`src/rtl/round_control.sv`:
```
// -----------------------------------------------------------------------------
// round_control
// Round/score sequencer for a two-player sword duel. It watches the hit,
// clash and board-edge flags from the collision stage. It decides when
// players may move, when they are knocked back, when they respawn, and when
// the game is won.
//
// Ports
//   clk          system clock
//   reset        synchronous, active-high
//   frame_tick   one-cycle pulse per video frame
//   start        one-cycle pulse: begin / restart a game from any state
//   dead_L/R     level hit flags (left / right player killed)
//   collision    level sword-clash flag
//   pos_reset    level flag: a player reached a board edge
//   play_enable  high only in PLAY (gates player movement)
//   knockback    high only in KNOCKBACK
//   respawn      one-cycle pulse: reload player positions
//   score_L/R    kill counters, saturating at WIN_SCORE
//   game_over    high only in GAME_OVER
//   winner_L     valid while game_over, 1 = left player won
// -----------------------------------------------------------------------------
module round_control #(
   parameter int RESPAWN_FRAMES = 120,  // frames spent in DEAD_WAIT (1..256)
   parameter int KNOCK_FRAMES   = 8,    // frames spent in KNOCKBACK (1..256)
   parameter int WIN_SCORE      = 5     // kills needed to win (1..15)
) (
   input  logic       clk,
   input  logic       reset,
   input  logic       frame_tick,
   input  logic       start,
   input  logic       dead_L,
   input  logic       dead_R,
   input  logic       collision,
   input  logic       pos_reset,
   output logic       play_enable,
   output logic       knockback,
   output logic       respawn,
   output logic [3:0] score_L,
   output logic [3:0] score_R,
   output logic       game_over,
   output logic       winner_L
);

   typedef enum logic [2:0] {
      IDLE,
      PLAY,
      KNOCKBACK,
      DEAD_WAIT,
      ROUND_RESET,
      GAME_OVER
   } state_t;

   // Terminal counts: the wait ends on the tick that arrives while the
   // counter already holds N-1, so exactly N ticks are spent in the state.
   localparam logic [7:0] RESPAWN_LAST = 8'(RESPAWN_FRAMES - 1);
   localparam logic [7:0] KNOCK_LAST   = 8'(KNOCK_FRAMES - 1);
   localparam logic [3:0] WIN          = 4'(WIN_SCORE);

   state_t     state_reg, state_next;
   logic [7:0] cnt_reg, cnt_next;
   logic [3:0] score_l_reg, score_l_next;
   logic [3:0] score_r_reg, score_r_next;
   logic       respawn_reg, respawn_next;

   // Previous-cycle copies of the level flags for rising-edge detection
   logic dead_l_prev_reg, dead_r_prev_reg, collision_prev_reg, pos_reset_prev_reg;

   logic dead_l_ev, dead_r_ev, collision_ev, pos_reset_ev;
   logic [3:0] score_l_inc, score_r_inc;

   assign dead_l_ev    = dead_L    & ~dead_l_prev_reg;
   assign dead_r_ev    = dead_R    & ~dead_r_prev_reg;
   assign collision_ev = collision & ~collision_prev_reg;
   assign pos_reset_ev = pos_reset & ~pos_reset_prev_reg;

   // Saturating increments; a score never passes WIN_SCORE
   assign score_l_inc = (score_l_reg >= WIN) ? WIN : score_l_reg + 4'd1;
   assign score_r_inc = (score_r_reg >= WIN) ? WIN : score_r_reg + 4'd1;

   always_ff @(posedge clk) begin
      if (reset) begin
         state_reg          <= IDLE;
         cnt_reg            <= 8'd0;
         score_l_reg        <= 4'd0;
         score_r_reg        <= 4'd0;
         respawn_reg        <= 1'b0;
         dead_l_prev_reg    <= 1'b0;
         dead_r_prev_reg    <= 1'b0;
         collision_prev_reg <= 1'b0;
         pos_reset_prev_reg <= 1'b0;
      end else begin
         state_reg          <= state_next;
         cnt_reg            <= cnt_next;
         score_l_reg        <= score_l_next;
         score_r_reg        <= score_r_next;
         respawn_reg        <= respawn_next;
         dead_l_prev_reg    <= dead_L;
         dead_r_prev_reg    <= dead_R;
         collision_prev_reg <= collision;
         pos_reset_prev_reg <= pos_reset;
      end
   end

   always_comb begin
      state_next   = state_reg;
      cnt_next     = cnt_reg;
      score_l_next = score_l_reg;
      score_r_next = score_r_reg;
      respawn_next = 1'b0;

      case (state_reg)
         IDLE: ;  // only start leaves IDLE (handled below)

         PLAY: begin
            // One event per cycle: edge > death > clash; the rest is dropped
            if (pos_reset_ev) begin
               state_next = ROUND_RESET;
            end else if (dead_l_ev && dead_r_ev) begin
               state_next = DEAD_WAIT;  // double kill: nobody scores
            end else if (dead_r_ev) begin
               score_l_next = score_l_inc;
               state_next   = (score_l_inc == WIN || score_r_reg == WIN) ? GAME_OVER : DEAD_WAIT;
            end else if (dead_l_ev) begin
               score_r_next = score_r_inc;
               state_next   = (score_r_inc == WIN || score_l_reg == WIN) ? GAME_OVER : DEAD_WAIT;
            end else if (collision_ev) begin
               state_next = KNOCKBACK;
            end
         end

         KNOCKBACK: begin
            if (frame_tick) begin
               if (cnt_reg == KNOCK_LAST) state_next = PLAY;
               else if (cnt_reg != 8'hFF) cnt_next = cnt_reg + 8'd1;
            end
         end

         DEAD_WAIT: begin
            if (frame_tick) begin
               if (cnt_reg == RESPAWN_LAST) begin
                  state_next   = PLAY;
                  respawn_next = 1'b1;
               end else if (cnt_reg != 8'hFF) begin
                  cnt_next = cnt_reg + 8'd1;
               end
            end
         end

         ROUND_RESET: begin
            state_next   = PLAY;
            respawn_next = 1'b1;
         end

         GAME_OVER: ;  // held until start or reset

         default: state_next = IDLE;
      endcase

      // start wins over every event and works from any state
      if (start) begin
         state_next   = PLAY;
         score_l_next = 4'd0;
         score_r_next = 4'd0;
         respawn_next = 1'b1;
      end

      // Every state entry begins with a fresh frame count
      if (state_next != state_reg) cnt_next = 8'd0;
   end

   assign play_enable = (state_reg == PLAY);
   assign knockback   = (state_reg == KNOCKBACK);
   assign game_over   = (state_reg == GAME_OVER);
   assign winner_L    = (state_reg == GAME_OVER) && (score_l_reg == WIN);
   assign respawn     = respawn_reg;
   assign score_L     = score_l_reg;
   assign score_R     = score_r_reg;

endmodule

```
`config.mk`:
```
export PLATFORM = ihp-sg13g2
export DESIGN_NAME = round_control
export DESIGN_NICKNAME = d
export VERILOG_FILES = /design/src/rtl/round_control.sv
export SDC_FILE = /design/constraint.sdc
export NUM_CORES = 1
export LEC_CHECK = 0
export BUFFER_PORTS_ARGS = -buffer_cell sg13g2_buf_2
export CAP_MARGIN = 40
export CORE_MARGIN = 20
export CORE_UTILIZATION = 60
export DETAILED_ROUTE_END_ITERATION = 10
export GPL_ROUTABILITY_DRIVEN = 0
export HOLD_SLACK_MARGIN = 0.08
export PLACE_DENSITY = 0.85
export SLEW_MARGIN = 20
export SYNTH_ARGS = -nofsm -noshare
export SYNTH_HDL_FRONTEND = slang
export SYNTH_SLANG_ARGS = --single-unit
```
`constraint.sdc`:
```
create_clock -name clk -period 2.4 [get_ports clk]
set_clock_uncertainty 0.05 [all_clocks]
set_input_delay 0.24 -clock clk [delete_from_list [all_inputs] [get_ports clk]]
set_output_delay 0.24 -clock clk [all_outputs]
set_load 0.005 [all_outputs]
```
# Word-level counts from Yosys, hierarchy flattened
# Cells that the tools add are included.
dict set report word_totals {
  regBits 24
  latch_bits 0
  ram_bits 0
  rom_bits 0
  in_bits 8
  out_inout_bits 13
  word_cells 79
  memories 0
}
dict set report classes {
  add_sub_neg 3
  mul 0
  n_div 0
  n_lt_le_gt_ge 2
  n_eq_ne 17
  n_shift 0
  n_mux 25
  bitwise 11
  reduce_logical 12
}
# op n
set op_table {}
lappend op_table {{2-to-1 mux 8 bit} 5}
lappend op_table {{2-to-1 mux 3 bit} 12}
lappend op_table {{== test 4 x 3 -> 1 bit, second input constant} 4}
lappend op_table {{case mux 8 bit (2 select lines)} 1}
lappend op_table {{case mux 3 bit (5 select lines)} 1}
lappend op_table {{AND reduction 5 bit} 2}
lappend op_table {{adder 4 x 1 -> 4 bit, second input constant} 2}
lappend op_table {{adder 8 x 1 -> 8 bit, second input constant} 1}
lappend op_table {{== test 8 x 3 -> 1 bit, second input constant} 1}
lappend op_table {{== test 8 x 7 -> 1 bit, second input constant} 1}
lappend op_table {{greater-or-equal comparator 4 x 3 -> 1 bit, second input constant} 2}
lappend op_table {{2-to-1 mux 4 bit} 2}
lappend op_table {{!= test 2 bit, second input constant} 4}
lappend op_table {{!= test 8 bit, second input constant} 1}
lappend op_table {{inverter 1 bit} 7}
lappend op_table {{== test 3 x 2 -> 1 bit, second input constant} 2}
lappend op_table {{== test 3 bit, second input constant} 2}
lappend op_table {{OR reduction 2 bit} 3}
lappend op_table {{AND 1 bit} 4}
lappend op_table {{AND reduction 4 bit} 1}
lappend op_table {{== test 3 x 1 -> 1 bit, second input constant} 1}
lappend op_table {{zero test 3 bit} 1}
lappend op_table {{2-to-1 mux 1 bit} 3}
lappend op_table {{!= test 3 bit} 1}
lappend op_table {{4 further kinds} 6}

# Logic depth before layout (Yosys ltp)
# Gate-level depths: netlist of run 1.
dict set report depth {
  ltp_word 13
  mapped_depth 7
  depth_no_buf 5
}

# Worst setup path before layout of run 1
# No wires, ideal clock.
dict set report synth_path {
  path_kind {reg-to-reg}
  from {register state_reg[1]}
  to {register cnt_reg[0]}
  setup_ns 0.119
  arrival_ns 0.988
  t_required_ns 2.231
  setup_slack_ns 1.243
  stages_incl_launch_ff 7
  path_buffers 1
  cell_sequence {dfrbpq_1 > nand2b_2 > nor3_2 > o21ai_1 > a221oi_1 > buf_2 > and3_1}
}
dict set report synth_between {
  elab_chain_len 9
}
# element line
set synth_lines {}
lappend synth_lines {{start, declared} 60} ;# state_t state_reg, state_next;
lappend synth_lines {{start signal, assigned} 93} ;# state_reg <= state_next;
lappend synth_lines {{2-to-1 mux 3 bit} 127} ;# end else if (collision_ev) begin
lappend synth_lines {{2-to-1 mux 3 bit} 124} ;# end else if (dead_l_ev) begin
lappend synth_lines {{2-to-1 mux 3 bit} 121} ;# end else if (dead_r_ev) begin
lappend synth_lines {{2-to-1 mux 3 bit} 119} ;# end else if (dead_l_ev && dead_r_ev) begin
lappend synth_lines {{2-to-1 mux 3 bit} 117} ;# if (pos_reset_ev) begin
lappend synth_lines {{case mux 3 bit (5 select lines)} 112} ;# case (state_reg)
lappend synth_lines {{2-to-1 mux 3 bit} 161} ;# if (start) begin
lappend synth_lines {{!= test 3 bit} 169} ;# if (state_next != state_reg) cnt_next = 8'd0;
lappend synth_lines {{OR reduction 2 bit (no line)} --}
lappend synth_lines {{end signal, assigned} 94} ;# cnt_reg <= cnt_next;
lappend synth_lines {{end, declared} 61} ;# logic [7:0] cnt_reg, cnt_next;
# Parallel ways exist; a longest one is shown, timed or not.
# A chain may end at the register's enable or synchronous reset.

# Worst setup path after layout of run 1
dict set report layout_path {
  from {register state_reg[0]}
  to {register cnt_reg[0]}
}
# The elaborated chain is that of the path after synthesis.

==> run summary, run 1 <==
setup bufs post-CTS: 0
fmax: 0.666 GHz
CTS buffer count: 5
Hold Crit Class: in2reg
I/O pin count: 21
status: finished, final reports clean
Syn Inst Count: 167
Worst-Margin Slew: 0.464 ns
DRC viols: 0
Hold Path Sink: collision_prev_reg$_SDFF_PP0_
Synth Cell Area: 0.00248 sq mm
Final min period: 1.50 ns
worst slack, placed: 0.900 ns
max-fanout violation count: 0
crit path buf inv count: 0
# diodes: 0
Yosys warnings: 1
Min Hold Slack: 0.144 ns
Clock Pin Slew Worst Setup and Hold Paths: 0.07 ns
Crit Path Max Fanout: 8
DRT Pass-1 Iters: 4
placeable core area: 0.00386 sq mm
largest net degree at the start of global routing: 9
Max-Cap Viols: 0
CP Data Arrival Time: 1.53 ns
fin cells: 211
syn_area_per_cell: 14.9 sq um
CP cell instances: nand2b_2 > nor3_2 > o21ai_1 > a221oi_1 > and3_1
GR Util All Layers: 6.10%
Iter 0 DRT Violations: 131
largest family of logic cells by synthesized area: simple AND/OR/NAND/NOR gates
drt total wl: 4400 um
most common cell after layout, fill and taps aside: buf_2
Final Util: 72.7%
share of layout cells above drive strength 1: 12.3%
Critical Path Max Stage Delay: 0.41 ns
Reg-to-Reg End: cnt_reg[0]$_SDFFE_PP0P_
grt total ovfl: 0
die area: 0.0109 sq mm
Worst Reg-to-Reg Cells: 5
placed insts: 204
Hold Violations, Final: 0
Vias: 1256
CTS tree: built
port buffer count: 18
H-tree Lvls: 2
site row count: 16
family with the most delay on the worst path: simple AND/OR/NAND/NOR gates
Die W: 104 um
Metal4 Usage GRT: 0.362%
hold-critical path depth: 2
max reg flops: 8
HPWL Detailed: 3500 um
Area Growth Syn to Fin: 13.0%
RSZ-0062 raised after global routing: false
xor/xnor share of the synthesized area: 2.92%
Final nets: 219
crit path launch type: flop
Routed Antenna Nets: 0
Compound-Gate Fraction of Synth Area: 11.8%
setup ws final: 0.897 ns
Fin Setup TNS: 0 ns
Die Height: 104 um
peak supply drop: 0.00251 V
simple-gate area share of the yosys netlist: 35.7%
Synth cell types: 32
Yosys reg bits: 22
Via density: 5.95
# Taps: 0
FF-to-FF Start: state_reg[0]$_SDFF_PP0_
PD cells: 240 mW/mm^2
final worst path period share: 62.6%
sequential area share after synthesis: 43.4%
clock root buffer master: buf_2
Metal2 GRT Util: 16.0%
Crit Path Class: reg2reg
GR peak layer: Metal2
most frequent cells in the layout: buf_2 (23), dfrbpq_1 (22), tiehi (22)
post-cts gate resize count: 0
Worst path slowest cell: a221oi_1
Worst Hold Launch: collision
CP Capture Type: flop
final setup vio count: 0
Reg2Reg Setup Slack: 0.90 ns
Data required, critical path: 2.42 ns
# hold bufs at CTS: 0
worst skew pair latency: 0.20 ns
initial antenna violation count: 0
Lkg Pwr: 0.0761 uW
vias in the first global route: 1281
Slew Viols, Final: 0
Slew Limit Headroom: 81.5%
Initial Util: 64.3%
multiplexer share of the synthesized area: 0%
first-pass GRT wire length: 7380 um
CTS sink cnt: 22
clk buf depth: 2
drt wl/cell: 20.8 um
GR Metal3 Demand/Resource: 9.04%
==> through the flow <==
step	cell area [sq um]	total power [uW]
floorplan	2640	551
global placement	2750	563
detailed placement	2750	565
CTS	2810	675
global route	2810	695
finish	2810	674
==> final cells by class <==
cell class | instances | area [sq um]
clock inverter | 2 | 10.9
sequential | 22 | 1080
fill | 192 | 1060
multi-input combinational | 126 | 1250
timing repair buffer | 21 | 185
tie | 24 | 174
clock buffer | 5 | 45.4
inverter | 11 | 59.9
==> cells in the mapped netlist <==
master	number	share of area, %
nand2b_1	4	1.5
tiehi	1	0.29
or3_1	2	1.0
nand2b_2	1	0.58
nand3_1	8	2.9
xor2_1	1	0.58
a21o_1	2	1.0
buf_2	1	0.37
nor2_1	19	5.6
nor4_1	2	0.88
nor3_1	7	2.6
nand4_1	4	1.8
or2_1	3	1.1
inv_1	11	2.4
a22oi_1	2	0.87
and3_1	10	5.1
o21ai_1	8	2.9
or4_1	2	1.2
buf_1	3	0.88
a21oi_2	1	0.58
a221oi_1	4	2.3
nand2_1	10	2.9
a21oi_1	11	4.0
buf_8	2	1.9
and4_1	2	1.2
tielo	1	0.29
xnor2_1	4	2.3
nor2b_1	12	4.4
and2_1	4	1.5
nor3_2	1	0.66
dfrbpq_1	22	43
nand3b_1	2	1.0
==> worst max-delay path by stage <==
stage	start	cells after the start	end	slack, ns
after floorplan	state_reg[1]$_SDFF_PP0_	6	cnt_reg[0]$_SDFFE_PP0P_	1.24
after global placement	dead_L	6	cnt_reg[4]$_SDFFE_PP0P_	0.93
after detailed placement	pos_reset	6	cnt_reg[0]$_SDFFE_PP0P_	0.90
after CTS	state_reg[0]$_SDFF_PP0_	5	cnt_reg[0]$_SDFFE_PP0P_	0.89
after global routing	state_reg[0]$_SDFF_PP0_	5	cnt_reg[5]$_SDFFE_PP0P_	0.74
final	state_reg[0]$_SDFF_PP0_	5	cnt_reg[0]$_SDFFE_PP0P_	0.90
==> power breakdown <==
group / switching (uW) / internal, uW / total (uW)
Clock: 72.0 / 44.0 / 116
Sequential: 3.17 / 499 / 502
Combinational: 35.4 / 20.1 / 55.5
Total: 111 / 563 / 674
==> kinds of logic (layout without fill, tap and decap cells) <==
| logic type | after synthesis | in the layout |
|---|---|---|
| xor gates and xnor gates | 5 | 5 |
| AOI/OAI and AO/OA | 28 | 28 |
| other | 2 | 24 |
| DFF | 22 | 22 |
| and+or+nand+nor | 93 | 93 |
| buffers and inverters | 17 | 39 |
==> layer usage <==
metal,up-vias,wire (um),share of wire [%]
Metal1,659,-,-
Metal2,544,2260,51
Metal3,53,1910,43
Metal4,0,226,5.1
Metal5,-,0,0
(Power assumes the default switching activity.)
==> inputs of run 2 (changes only) <==
Settings changed: CORE_UTILIZATION 60 to 57, PLACE_DENSITY 0.85 to 0.81.
Clock period 2.4 ns to 1.45 ns, I/O delays scaled along.
==> run summary, run 2 (synthesis results as in run 1) <==
GR Util All Layers: 6.26%
Metal4 WL: 197 um
Max-Cap Viols: 0
Slew Viols, Final: 0
Data required, critical path: 1.48 ns
CP cell instances: dlygate4sd3_1 > buf_2 > nand2b_1 > a221oi_1 > or4_1 > a221oi_1 > buf_2 > and3_1
placed insts: 206
fin cells: 222
crit path buf inv count: 3
crit path launch type: primary input
DRC viols: 0
fmax: 0.730 GHz
Lkg Pwr: 0.0724 uW
Die W: 106 um
RSZ-0062 raised after global routing: false
Crit Path Class: in2reg
WL Metal2: 2580 um
status: finished, final reports clean
Worst-Margin Slew: 0.211 ns
most frequent cells in the layout: buf_2 (24), dfrbpq_1 (22), tiehi (22)
Crit Path Max Fanout: 8
first-pass GRT wire length: 7680 um
Die Height: 106 um
port buffer count: 18
Area Growth Syn to Fin: 19.9%
Critical Path Max Stage Delay: 0.36 ns
largest net degree at the start of global routing: 9
peak supply drop: 0.00933 V
max reg flops: 8
Initial Util: 62.4%
Fin Setup TNS: 0 ns
Hold Violations, Final: 0
CTS tree: built
worst skew pair latency: 0.20 ns
FF-to-FF Start: state_reg[1]$_SDFF_PP0_
most common cell after layout, fill and taps aside: buf_2
drt total wl: 4760 um
clock root buffer master: buf_2
initial antenna violation count: 0
CTS buffer count: 5
Worst Hold Launch: start
max-fanout violation count: 0
PD cells: 383 mW/mm^2
Final nets: 230
# diodes: 0
share of layout cells above drive strength 1: 12.6%
Via density: 5.85
die area: 0.0112 sq mm
grt total ovfl: 0
final worst path period share: 94.5%
Iter 0 DRT Violations: 129
Worst path slowest cell: dlygate4sd3_1
family with the most delay on the worst path: buffers and inverters
HPWL Detailed: 3610 um
clk buf depth: 2
CP Data Arrival Time: 1.40 ns
Vias: 1298
site row count: 16
H-tree Lvls: 2
Clock Pin Slew Worst Setup and Hold Paths: 0.06 ns
Slew Limit Headroom: 91.6%
drt wl/cell: 21.4 um
final setup vio count: 0
placeable core area: 0.00398 sq mm
vias in the first global route: 1289
Final min period: 1.37 ns
CP Capture Type: flop
# Taps: 0
DRT Pass-1 Iters: 4
Hold Crit Class: in2reg
critical path launch point: dead_L
routed wire length on Metal3: 1970 um
I/O pin count: 21
CTS sink cnt: 22
Routed Antenna Nets: 0
==> run 2: area by class of cell <==
class	instances	area, sq um
multi-input combinational	126	1250
clock inverter	2	10.9
clock buffer	5	45.4
timing repair buffer	32	356
sequential	22	1080
fill	205	1000
inverter	11	59.9
tie	24	174
==> run 2: where the power goes <==
group          switching (uW)  total, uW  internal, uW
clock network             124        197          73.0
registers                6.43        832           826
logic                    61.9        111          49.1
==> run 2: repair_timing <==
item	CTS	global route
resized for setup	0	1
setup buffers	0	1
hold buffers	7	1
setup endpoints to repair	0	8
hold endpoints to repair	4	2
==> run 2: final timing paths <==
check / endpoint / slack [ns] / cells after the start
worst max-delay path: cnt_reg[6]$_SDFFE_PP0P_ / 0.08 / 8
worst min-delay path: respawn$_SDFF_PP0_ / 0.16 / 3
worst min register to register: score_L[1]$_SDFFE_PP0P_ / 0.30 / 2
worst max register to register: cnt_reg[6]$_SDFFE_PP0P_ / 0.13 / 5
==> run 2: per-layer routing <==
layer   part of all wire (%)  track usage [%]  vias to the layer above
Metal1                     -                -                      680
Metal2                    54             16.7                      566
Metal3                    41             9.28                       50
Metal4                   4.1                0                        2
Metal5                 0.084                0                        -
==> run 2: per-stage QoR <==
stage	area, sq um	hold slack, ns	util, %	total power (uW)	setup WS (ns)
2_1_floorplan	2640	0.148	-	912	0.293
3_3_place_gp	2760	0.257	69.5	934	0.209
3_5_place_dp	2760	0.259	69.5	937	0.165
4_1_cts	2930	0.0806	73.8	1130	0.0205
5_1_grt	2980	0.157	74.8	1180	0.0234
6_report	2980	0.164	74.8	1140	0.0802
==> run 2: worst register-to-register path: stages (launching register included) <==
cell	delay, ns
dfrbpq_1	0.23
nor2b_1	0.24
nand4_1	0.24
nor3_1	0.15
xor2_1	0.15
and3_1	0.14
==> inputs of run 3 (changes only) <==
Settings changed: CORE_MARGIN 20 to not set.
==> run summary, run 3 (synthesis results as in run 1) <==
Lkg Pwr: 0.0904 uW
DRC viols: 0
worst skew pair latency: 0.20 ns
RSZ-0062 raised after global routing: false
fill count: 205
clock root buffer master: buf_2
vias in the first global route: 1345
Clock Pin Slew Worst Setup and Hold Paths: 0.06 ns
Worst-Margin Slew: 0.204 ns
Critical Path Max Stage Delay: 0.37 ns
crit path launch type: primary input
GR Util All Layers: 6.82%
Slew Viols, Final: 0
Metal2 GRT Util: 17.3%
Metal4 Usage GRT: 0.520%
final worst path period share: 92.7%
Final nets: 230
share of layout cells above drive strength 1: 13.1%
first-pass GRT wire length: 7930 um
cell mode on critical path: a221oi_1
CTS sink cnt: 22
Vias: 1320
Fin Setup TNS: 0 ns
status: finished, final reports clean
Crit Path Max Fanout: 8
peak supply drop: 0.00442 V
Hold Crit Class: in2reg
Crit Path Class: in2reg
CTS tree: built
Slew Limit Headroom: 91.9%
Iter 0 DRT Violations: 63
Hold Violations, Final: 0
Die Height: 101 um
placeable core area: 0.00419 sq mm
GR Metal3 Demand/Resource: 10.5%
grt total ovfl: 0
GR peak layer: Metal2
max reg flops: 8
site row count: 17
H-tree Lvls: 2
Initial Util: 59.2%
CP Capture Type: flop
max-fanout violation count: 0
most common cell after layout, fill and taps aside: buf_2
drt total wl: 4670 um
initial antenna violation count: 0
largest net degree at the start of global routing: 9
Area Growth Syn to Fin: 19.7%
# diodes: 0
PD cells: 385 mW/mm^2
most frequent cells in the layout: buf_2 (24), dfrbpq_1 (22), tiehi (22)
Worst path slowest cell: dlygate4sd3_1
clk buf depth: 2
Via density: 5.95
CTS buffer count: 5
Die W: 101 um
Max-Cap Viols: 0
port buffer count: 18
DRT Pass-1 Iters: 4
I/O pin count: 21
CP cell instances: dlygate4sd3_1 > buf_2 > nand2b_2 > a221oi_1 > or4_1 > a221oi_1 > buf_4 > and3_1
HPWL Detailed: 3530 um
die area: 0.0102 sq mm
Final min period: 1.34 ns
Power, Total: 1140 uW
final setup vio count: 0
drt wl/cell: 21.0 um
Routed Antenna Nets: 0
CP Data Arrival Time: 1.37 ns
Data required, critical path: 1.48 ns
# Taps: 0
fmax: 0.744 GHz
## run 3: cell count changes in the layout (fill, tap and decap cells not counted)
cell,change
buf_8,-1
nand2b_1,-1
buf_4,+1
nand2b_2,+1
## run 3: final cells by class
cell class	instances	area, sq um	share of cell area [%]
Timing Repair Buffer	32	347	11.7
Multi-Input combinational cell	126	1260	42.3
Clock inverter	2	10.9	0.366
Inverter	11	59.9	2.01
Tie cell	24	174	5.86
Sequential cell	22	1080	36.3
Clock buffer	5	45.4	1.53
## run 3: worst max-delay path, delay by kind of cell
kind	cells	cell delay, ns
compound gates	2	0.21
simple gates	3	0.38
buf+inv	3	0.63
## run 3: worst paths after layout
kind / start / endpoint / slack [ns] / cells past startpoint
max: dead_L / cnt_reg[1]$_SDFFE_PP0P_ / 0.11 / 8
min: reset / state_reg[0]$_SDFF_PP0_ / 0.1 / 2
max reg2reg: state_reg[1]$_SDFF_PP0_ / cnt_reg[6]$_SDFFE_PP0P_ / 0.15 / 5
min reg2reg: score_L[2]$_SDFFE_PP0P_ / score_L[0]$_SDFFE_PP0P_ / 0.31 / 2
## run 3: metrics by stage
step | setup slack [ns] | utilization (%) | area [sq um] | hold slack (ns) | std cells
global placement | 0.126 | 65.9 | 2760 | 0.256 | 206
global route | 0.0455 | 70.8 | 2970 | 0.0833 | 222
floorplan | 0.293 | - | 2640 | 0.148 | 189
finish | 0.106 | 70.8 | 2970 | 0.0958 | 222
CTS | 0.0302 | 70.3 | 2950 | 0.0826 | 221
detailed placement | 0.104 | 65.9 | 2760 | 0.260 | 206
## run 3: timing repair
| action | CTS | global route |
|---|---|---|
| endpoints found under the hold margin | 4 | 0 |
| resized for setup | 0 | 3 |
| setup buffers | 0 | 1 |
| endpoints found under the setup margin | 0 | 8 |
| hold buffers | 8 | 0 |
## run 3: power by group
group / internal, uW / switching [uW]
clock network: 73.2 / 131
logic: 48.8 / 60.8
registers: 825 / 5.49
total: 947 / 197
## run 3: routing by layer
layer   wire [um]  part of all wire, %  up-vias
Metal1          -                    -      678
Metal4        297                  6.4        0
Metal3       1980                   42       66
Metal5          0                    0        -
Metal2       2390                   51      576
